<file path="config.mk">
export PLATFORM = asap7
export DESIGN_NAME = resp_delay_line
export DESIGN_NICKNAME = d
export VERILOG_FILES = /design/src/rtl/resp_delay_line.sv
export SDC_FILE = /design/constraint.sdc
export NUM_CORES = 1
export LEC_CHECK = 0
export ABC_AREA = 1
export ABC_CLOCK_PERIOD_IN_PS = 220
export BUFFER_PORTS_ARGS = -buffer_cell BUFx4_ASAP7_75t_R
export CORE_MARGIN = 2.5
export CORE_UTILIZATION = 40
export CORNER = WC
export CTS_CLUSTER_SIZE = 28
export DETAILED_ROUTE_END_ITERATION = 6
export GPL_ROUTABILITY_DRIVEN = 0
export GPL_TIMING_DRIVEN = 0
export PLACE_DENSITY = 0.71
export SLEW_MARGIN = 15
export SYNTH_ARGS = -nofsm -noshare
export SYNTH_HDL_FRONTEND = slang
export SYNTH_SLANG_ARGS = --single-unit
</file>
<file path="constraint.sdc">
# times in ps, capacitances in fF
create_clock -name clk -period 220 [get_ports clk]
set_input_delay 22 -clock clk [delete_from_list [all_inputs] [get_ports clk]]
set_output_delay 22 -clock clk [all_outputs]
set_load 1 [all_outputs]
</file>
<file path="src/rtl/resp_delay_line.sv">
// Fixed-depth shift register that aligns expected results with the core output.
module resp_delay_line #(
  parameter int LATENCY = 2,
  parameter int W       = 6
) (
  input  logic         clk,
  input  logic         rst,
  input  logic         flush,
  input  logic [W-1:0] din,
  output logic [W-1:0] dout
);

  logic [W-1:0] stage [LATENCY];

  // Shift one stage per cycle; flush zeroes every stage so stale entries never compare.
  always_ff @(posedge clk) begin
    if (rst || flush) begin
      for (int i = 0; i < LATENCY; i++) stage[i] <= '0;
    end else begin
      stage[0] <= din;
      for (int i = 1; i < LATENCY; i++) stage[i] <= stage[i-1];
    end
  end

  assign dout = stage[LATENCY-1];

endmodule

</file>
==> results of run 1 <==
repair_timing:
item	4_1_cts	5_1_grt
endpoints found under the setup margin	6	1
hold buffers	7	2
hold endpoints to repair	6	2
resized for setup	4	1
how the worst min path moves through the flow:
stage,endpoint,slack (ps),depth (start not counted)
floorplan,stage[0][10],20,1
global placement,stage[0][9],61,2
detailed placement,stage[0][10],62,2
CTS,stage[0][2],0.3,3
global route,stage[0][9],13,3
finish,stage[0][9],16,3
final cells by class:
class                   instances  area [sq um]  share of cell area [%]
clock buffers                   4         0.335                    3.43
plain buffers                   2         0.525                    5.37
repair buffers                 23          2.16                    22.1
inverters                      12         0.525                    5.37
well taps                      28         0.816                    8.35
flip-flops and latches         12          3.50                    35.8
multi-input cells              12          1.92                    19.7
worst max-delay path: stages (launching register included):
cell,delay (ps)
DFFHQNx1,77
INVx1,14
BUFx4,39
cell families after synthesis:
family	share of synthesized area [%]
buffers and inverters	21.5
and+or+nand+nor	27.8
DFF	50.6
synth_stat cells:
library cell / count
BUFx12f: 2
BUFx2: 6
DFFHQNx1: 12
INVx1: 12
NOR3x1: 12
per-layer routing:
metal / vias to the layer above / GRT usage, % / share of wire (%)
M7: - / 0 / 0
M6: 0 / 0 / 0
M5: 0 / 1.53 / 6.1
M4: 7 / 0.756 / 14
M3: 17 / 2.27 / 43
M2: 152 / 2.87 / 34
M1: 165 / - / -
power by group through the flow:
stage               combinational [mW]  sequential, mW  clock (mW)
global placement                0.0115          0.0547           0
floorplan                      0.00683          0.0547           0
CTS                             0.0127          0.0528      0.0339
finish                          0.0131          0.0529      0.0333
detailed placement              0.0117          0.0548           0
global route                    0.0137          0.0528      0.0356
metrics by stage:
stage / area [sq um] / std cells / power (mW) / hold slack, ps / setup slack (ps)
finish: 9.78 / 93 / 0.0993 / 15.8 / 8.64
global route: 9.78 / 93 / 0.102 / 13.2 / 0.522
CTS: 9.62 / 91 / 0.0995 / 0.316 / 7.04
detailed placement: 9.16 / 86 / 0.0664 / 62.3 / 49.7
global placement: 9.16 / 86 / 0.0662 / 61.4 / 52.6
floorplan: 6.91 / 44 / 0.0615 / 20.2 / 89.5
==> results.md, run 1 <==
* Run status: finished clean
* Skew-Pair Late Insertion Delay at between 50 and 60 ps
* H-tree levels at 1
* Top post-synthesis cells by area: DFFHQNx1, NOR3x1, BUFx12f
* Final ANT Viol Nets at 0
* Setup-failing EPs final at 0
* Setup TNS at 0 ps
* CP Class: reg2out
* Critical path endpoint category: output port
* Synth top area share at 50.6%
* Yosys warning count at 1
* WL M3 at 42 um
* Layout area overhead at 41.6%
* Largest Register: stage
* Congestion Overflow GR at 0
* Required time of the critical path at 198 ps
* Leakage at 119 nW
* Clk buf depth at 2
* Comb power frac at a little over an eighth
* Sw Pwr at 0.0220 mW
* Final min period at roughly 210 ps
* GRT Util Overall at 1.48%
* WL/cell at 1.05 um
* Vias at ~340
* CP Max Fanout at 1
* Die height at 9.16 um
* Endpoints failing hold at 0
* Power density over cell area at 10100 mW/mm^2
* Fmax at ~4700 MHz
* Global-route wire length before repair at approximately 150 um
* Worst slew margin at 87.4%
* Peak VDD IR at 2.20 mV
* MaxCap Viol Count at 0
* Register area share after synthesis at 50.6%
* Vias in the first global route at 335
* Reg-to-Reg End: stage[0][10]
* Final max-slew violation count at 0
* Worst-Margin Slew at around 40 ps
* Final Net Count at 75
* Worst clock skew at 3.70 ps
* Clock-pin slew on the worst setup and hold paths at 34 ps
* Final Cycle Share at between 90% and 100%
* Drt first-iter violations at 7
* CP arrival at 189 ps
* Drt via density at 3.67
* Reg2Reg Setup Slack at 69 ps
* Synthesized area per cell at 0.157 sq um
* # port buffers at 14
* Boundary pin count at 15
* Yosys reg bits at 12
* CP Launch Type: register
* Switching share of total power at 22.2%
* Synthesized instance count at 44
* Yosys top cell by area: DFFHQNx1
* Clk root buf: BUFx2
* Core area at around 16 sq um
* Fraction of layout instances using a drive strength above 1 at ~45%
* Syn Nets at 53
* Setup Buffers After CTS at 0
* Final core utilization at 63.1%
* Number of iterations in the first detailed-routing pass at 2
* M4 routed WL at about 14 um
* Largest registers: stage x12
* Worst min-delay path class: in2reg
* Row Count at 14
* CP Capture Point: dout[1]
* RSZ-0062 raised after global routing: no
* DRT Wirelength at 98 um
* Max reg flops at 12
* Worst setup path start: stage[0][7]
* Post-route DRC at 0
* R2R depth at 2
* HPWL after DPL at 83.7 um
* Pin count of the biggest net entering global routing at 11
* Post-synth cell types at 5
* Commonest non-fill, non-tap cells in the layout: INVx1, NOR3x1, BUFx2, DFFHQNx1, BUFx4
* Flop pwr share at 53.3%
* Hold path start: rst
* Mapped Area at between 6 and 7 sq um
* CTS sink cnt at 12
* Cts bufs inserted at 3
* Fill count at 82
* Die Footprint at 83.8 sq um
* N_diodes at 0
* Worst r2r src: stage[0][4]
* Clock power frac at between 30% and 40%
* Initial Utilization at 44.5%
* CTS tree: done
* Wire length on M2 at ~33 um
* Die width at 9.16 um
* Int Pwr at between 0.07 and 0.08 mW
Note: power is estimated with default switching activity, not from simulation.
==> run 2: changes to the inputs <==
--- a/config.mk
+++ b/config.mk
@@ -7,7 +7,7 @@
 export LEC_CHECK = 0
 export ABC_AREA = 1
 export ABC_CLOCK_PERIOD_IN_PS = 220
-export BUFFER_PORTS_ARGS = -buffer_cell BUFx4_ASAP7_75t_R
+export BUFFER_PORTS_ARGS = -buffer_cell BUFx2_ASAP7_75t_R
 export CORE_MARGIN = 2.5
 export CORE_UTILIZATION = 40
 export CORNER = WC
@@ -16,6 +16,7 @@
 export GPL_ROUTABILITY_DRIVEN = 0
 export GPL_TIMING_DRIVEN = 0
 export PLACE_DENSITY = 0.71
+export SETUP_SLACK_MARGIN = 15.0
 export SLEW_MARGIN = 15
 export SYNTH_ARGS = -nofsm -noshare
 export SYNTH_HDL_FRONTEND = slang
==> run 2 against run 1 <==
Net effect: register-to-register slack improved by 3 ps; first-iteration DRC count rose by 29%; clock power fell by 23%; critical path depth did not move; sequential share of layout area rose by 2.0 points; non-clock buffer count did not move; cell count fell by 1.1%; hold slack got worse by 0.75 ps; largest power group unchanged.
==> results.md, run 2 (synthesized netlist as in run 1, its figures left out) <==
* DRT Wirelength at 94 um
* Vias at 341
* Row Count at 14
* RSZ-0062 raised after global routing: yes
* Skew-Pair Late Insertion Delay at just under 60 ps
* Required time of the critical path at 198 ps
* Fill count at 84
* CP arrival at 177 ps
* Number of iterations in the first detailed-routing pass at 2
* Critical-path cell list: INVx1 -> BUFx3
* Largest registers: stage x12
* Clock power frac at around 28%
* Drt via density at 3.71
* GRT Util Overall at roughly 1.5%
* Global-route wire length before repair at 148 um
* Initial Utilization at 44.5%
* CP max stage delay at 77 ps
* Sequential cell area at 3.50 sq um
* Final Cycle Share at around 90%
* Run status: finished clean
* Hold path start: din[0]
* Commonest non-fill, non-tap cells in the layout: BUFx2, INVx1, NOR3x1, DFFHQNx1, BUFx3
* Final max-slew violation count at 0
* Die width at between 9 and 10 um
* Switching share of total power at between 20 and 25%
* R2R depth at 2
* Post-route DRC at 0
* Clock-pin slew on the worst setup and hold paths at between 30 and 40 ps
* Int Pwr at 0.0695 mW
* Critical path endpoint category: output port
* HPWL after DPL at slightly above 80 um
* N_diodes at 0
* CP Launch Type: register
* CTS sink cnt at 12
* # port buffers at 14
* Drt first-iter violations at 9
* Final Net Count at 75
* CP Max Fanout at 1
* Max reg flops at 12
* Layout area overhead at 34.2%
* Cts bufs inserted at 3
* Most common cell after layout, fill and taps aside: BUFx2
* Hold path cells at 4
* Slowest-stage cell, CP: DFFHQNx1
* Peak VDD IR at between 2 and 2.5 mV
* Non-filler cells, final at 92
* WL/cell at a little over 1 um
* Clk root buf: BUFx2
* Comb power frac at a little over an eighth
* Worst clock skew at between 0.1 and 0.15 ps
* Boundary pin count at 15
* Die height at a little over 9 um
* Worst-Margin Slew at 40.4 ps
* Multi-input logic area at 1.92 sq um
* CTS tree: done
* Pin count of the biggest net entering global routing at 11
* Worst r2r src: stage[0][3]
* Core area at between 15 and 20 sq um
* Worst setup path start: stage[0][10]
* Reg2Reg Setup Slack at 71 ps
* Clk buf depth at 2
* Congestion Overflow GR at 0
* WP depth at 2
* Worst slew margin at between 80% and 90%
* MaxCap Viol Count at 0
* Die Footprint at 83.8 sq um
* Fraction of layout instances using a drive strength above 1 at 43.8%
* Worst min-delay path class: in2reg
* Buf/Inv on CP at 2
* WHS Endpoint: stage[0][0]
* CP top delay family: flip-flops
* Placed cells at 86
* Final min period at approximately 200 ps
* Setup TNS at 0 ps
* Largest Register: stage
* CP Class: reg2out
* Endpoints failing hold at 0
* Leakage at 106 nW
* Final ANT Viol Nets at 0
* Fmax at 5020 MHz
* Vias in the first global route at 347
* Worst hold margin at 15.1 ps
* Reg-to-Reg End: stage[0][9]
* Power density over cell area at 9730 mW/mm^2
* Setup-failing EPs final at 0
* Flop pwr share at 58.7%
* Sw Pwr at about 0.021 mW
* H-tree levels at 1
==> run 2: repair_timing <==
item	CTS	global route
setup buffers	0	0
hold endpoints to repair	8	0
setup endpoints to repair	6	5
cloned	0	0
resized for setup	6	0
hold buffers	9	0
==> run 2: power by group through the flow <==
stage / Clock, mW / Combinational (mW) / Sequential (mW)
after global routing: 0.0276 / 0.0123 / 0.0529
after global placement: 0 / 0.0101 / 0.0547
after CTS: 0.0260 / 0.0119 / 0.0529
final: 0.0256 / 0.0117 / 0.0529
after detailed placement: 0 / 0.0103 / 0.0548
after floorplan: 0 / 0.00683 / 0.0547
==> run 2: layer usage <==
layer	part of all wire (%)	vias to the layer above	wire, um	global-route usage [%]
M1	-	164	-	-
M6	0	0	0	0
M5	9.6	0	9	1.91
M4	11	7	10	0.567
M7	0	-	0	0
M2	40	152	38	2.71
M3	37	18	35	2.13
==> run 2: worst register-to-register path: stages, from the launching register on <==
cell and delay, ps:
DFFHQNx1 85, NOR3x1 20, BUFx2 29
==> run 2: area by class of cell <==
type / instances / area share (%)
Multi-Input combinational cell: 12 / 20.8
Tap cell: 28 / 8.81
Buffer: 2 / 5.66
Inverter: 12 / 5.66
Clock buffer: 3 / 2.36
Sequential cell: 12 / 37.7
Timing Repair Buffer: 23 / 19.0
==> run 2: worst max-delay path by stage <==
stage                     slack [ps]      end
after floorplan                   90  dout[0]
after CTS                         18  dout[2]
after global routing              12  dout[2]
after global placement            62  dout[3]
final                             21  dout[4]
after detailed placement          61  dout[1]
==> run 2: through the flow <==
step / power [mW] / setup slack, ps / utilization, % / area, sq um
after floorplan: 0.0615 / 89.5 / - / 6.91
after global placement: 0.0649 / 61.9 / 56.4 / 8.75
after detailed placement: 0.0650 / 60.7 / 56.4 / 8.75
after CTS: 0.0908 / 18.4 / 59.8 / 9.27
after global routing: 0.0928 / 12.1 / 59.8 / 9.27
final: 0.0902 / 20.7 / 59.8 / 9.27
==> run 3: changes to the inputs <==
--- a/config.mk
+++ b/config.mk
@@ -5,17 +5,16 @@
 export SDC_FILE = /design/constraint.sdc
 export NUM_CORES = 1
 export LEC_CHECK = 0
-export ABC_AREA = 1
 export ABC_CLOCK_PERIOD_IN_PS = 220
 export BUFFER_PORTS_ARGS = -buffer_cell BUFx2_ASAP7_75t_R
-export CORE_MARGIN = 2.5
-export CORE_UTILIZATION = 40
+export CORE_AREA = 2.5 2.5 6.6 6.8
 export CORNER = WC
 export CTS_CLUSTER_SIZE = 28
 export DETAILED_ROUTE_END_ITERATION = 6
+export DIE_AREA = 0 0 9.1 9.3
 export GPL_ROUTABILITY_DRIVEN = 0
 export GPL_TIMING_DRIVEN = 0
-export PLACE_DENSITY = 0.71
+export PLACE_DENSITY = 0.68
 export SETUP_SLACK_MARGIN = 15.0
 export SLEW_MARGIN = 15
 export SYNTH_ARGS = -nofsm -noshare
==> run 3 against run 2 <==
Net effect: synthesized area is 13% lower; maximum frequency is 0.34% lower; sequential cell count stayed put; via count is 18% lower; utilization is 8.8 points lower; register-to-register slack better by 19 ps; critical endpoint is now dout[0]; highest routed layer unchanged.
==> results.md, run 3 <==
* Run status: finished clean
* Die width at 9.10 um
* Post-route DRC at 0
* Count leader, synth: DFFHQNx1
* Busiest layer in global routing: M2
* Reg2Reg Setup Slack at 91 ps
* Yosys top cell by area: DFFHQNx1
* Fraction of layout instances using a drive strength above 1 at 66.7%
* Setup TNS at 0 ps
* N_diodes at 0
* Register area share after synthesis at 58.0%
* Peak VDD IR at 2.52 mV
* Syn Nets at 48
* Vias in the first global route at 288
* Yosys warning count at 1
* Commonest non-fill, non-tap cells in the layout: BUFx2, DFFHQNx1
* Reg-to-Reg End: stage[0][8]
* Congestion Overflow GR at 0
* Worst slew margin at 82.3%
* Die Footprint at 84.6 sq um
* CP Max Fanout at 1
* CP Launch Type: register
* CP max stage delay at between 70 and 80 ps
* Most common cell after layout, fill and taps aside: BUFx2
* # port buffers at 14
* Final Net Count at 67
* Endpoints failing hold at 0
* Cts bufs inserted at 3
* Top FF cell, synth: DFFHQNx1
* Synthesized instance count at 39
* Synth cell count leaders: DFFHQNx1, AND2x2, BUFx2, INVx1, NOR2x2
* Worst clock skew at about 4.2 ps
* Max reg flops at 12
* GRT Util Overall at 1.34%
* Die height at 9.30 um
* Number of iterations in the first detailed-routing pass at 3
* Largest Register: stage
* Critical path endpoint category: output port
* Global-route wire length before repair at 129 um
* Leakage at 105 nW
* Worst hold margin at 14.5 ps
* Pin count of the biggest net entering global routing at 8
* Vias at 279
* Final max-slew violation count at 0
* Power density over cell area at 11300 mW/mm^2
* Required time of the critical path at 198 ps
* Hold path start: flush
* Mapped Area at between 6 and 7 sq um
* Worst-Margin Slew at 56.8 ps
* Final core utilization at 50.9%
* Top post-synthesis cells by area: DFFHQNx1, NOR2x2, AND2x2
* Drt via density at 3.21
* Post-synth cell types at 8
* Initial Utilization at 36.8%
* Skew-Pair Late Insertion Delay at a little under 60 ps
* Boundary pin count at 15
* DRT Wirelength at 80 um
* Worst r2r src: stage[0][2]
* RSZ-0062 raised after global routing: yes
* Synth top area share at 58.0%
* Layout area overhead at 38.4%
* Hold path cells at 3
* Clock-pin slew on the worst setup and hold paths at around 33 ps
* Setup-failing EPs final at 0
* WL/cell at 0.920 um
* Worst min-delay path class: in2reg
* Clk buf depth at 2
* M2 usage at 2.09%
* M3 usage at 1.57%
* Fill count at 73
* Row Count at 15
* Clk root buf: BUFx2
* CP Class: reg2out
* Yosys reg bits at 12
* CP arrival at 178 ps
* Fmax at between 5000 and 6000 MHz
* MaxCap Viol Count at 0
* Ys async rst share at 0%
* Synthesized area per cell at between 0.15 and 0.2 sq um
* Core area at 16.4 sq um
* Critical-path cell list: INVx1 -> BUFx3
* Final ANT Viol Nets at 0
* Drt first-iter violations at 6
* Slowest-stage cell, CP: DFFHQNx1
* Fin area at 8.35 sq um
* Final Cycle Share at approximately nine tenths
* Placed standard-cell area at 7.93 sq um
* WHS Endpoint: stage[0][1]
* Final min period at 200 ps
* M4 Usage GRT at ~1.8%
* Largest registers: stage x12
* CTS tree: done
* H-tree levels at 1
* CTS sink cnt at 12
* R2R depth at 1
[run 3: cell types whose count changed in the layout (fill, tap and decap cells not counted)]
| cell | previous run | this run |
|---|---|---|
| NOR2x2 | 0 | 6 |
| NOR2x1 | 0 | 1 |
| NOR3x1 | 12 | 0 |
| OR2x2 | 0 | 1 |
| INVx1 | 12 | 6 |
| AND2x2 | 0 | 6 |
| BUFx4f | 0 | 1 |
| BUFx12f | 2 | 1 |
| BUFx2 | 20 | 17 |
[run 3: where the power goes]
part	total (mW)	internal (mW)	switching [mW]	leakage [nW]
clock network	0.0326	0.0173	0.0153	4.71
registers	0.0531	0.0522	0.000864	31.5
logic	0.00857	0.00537	0.00313	68.4
[run 3: cells by family after synthesis]
| group | count (synthesis) | synth area share, % |
|---|---|---|
| buffers and inverters | 13 | 15.9 |
| DFF | 12 | 58.0 |
| and+or+nand+nor | 14 | 26.1 |
[run 3: layout make-up]
class | count | area (sq um) | area share (%)
multi-input combinational | 14 | 1.57 | 18.8
clock buffer | 4 | 0.335 | 4.01
tap | 30 | 0.875 | 10.5
buffer | 1 | 0.262 | 3.14
sequential | 12 | 3.50 | 41.9
inverter | 6 | 0.262 | 3.14
timing repair buffer | 20 | 1.55 | 18.5
[run 3: stage by stage]
stage          instances  power, mW  setup slack [ps]
5_1_grt               87     0.0976              7.87
3_5_place_dp          83     0.0625              53.4
2_1_floorplan         39     0.0598              85.9
4_1_cts               87     0.0950              17.0
6_report              87     0.0943              20.0
3_3_place_gp          83     0.0624              54.2
[run 3: timing repair]
action / 4_1_cts / 5_1_grt
resized for setup: 6 / 0
hold endpoints to repair: 6 / 0
setup buffers: 0 / 0
hold buffers: 6 / 0
endpoints found under the setup margin: 6 / 6
[run 3: critical path: cells and delay by family, from the launching register on]
kind	cells	cell delay, ps
buffers and inverters	2	43
DFF	1	78
[run 3: per-layer routing]
layer / wire length, um / up-vias
M7: 0 / -
M6: 0 / 0
M5: 8 / 0
M4: 22 / 5
M3: 23 / 17
M2: 25 / 118
M1: - / 139
[run 3: how the worst max path moves through the flow]
stage | from | to | slack [ps] | depth (start not counted)
floorplan | rst | stage[0][10] | 86 | 3
global placement | rst | stage[0][10] | 54 | 4
detailed placement | rst | stage[0][7] | 53 | 4
CTS | stage[0][11] | dout[5] | 17 | 2
global route | stage[0][7] | dout[1] | 8 | 2
finish | stage[0][6] | dout[0] | 20 | 2
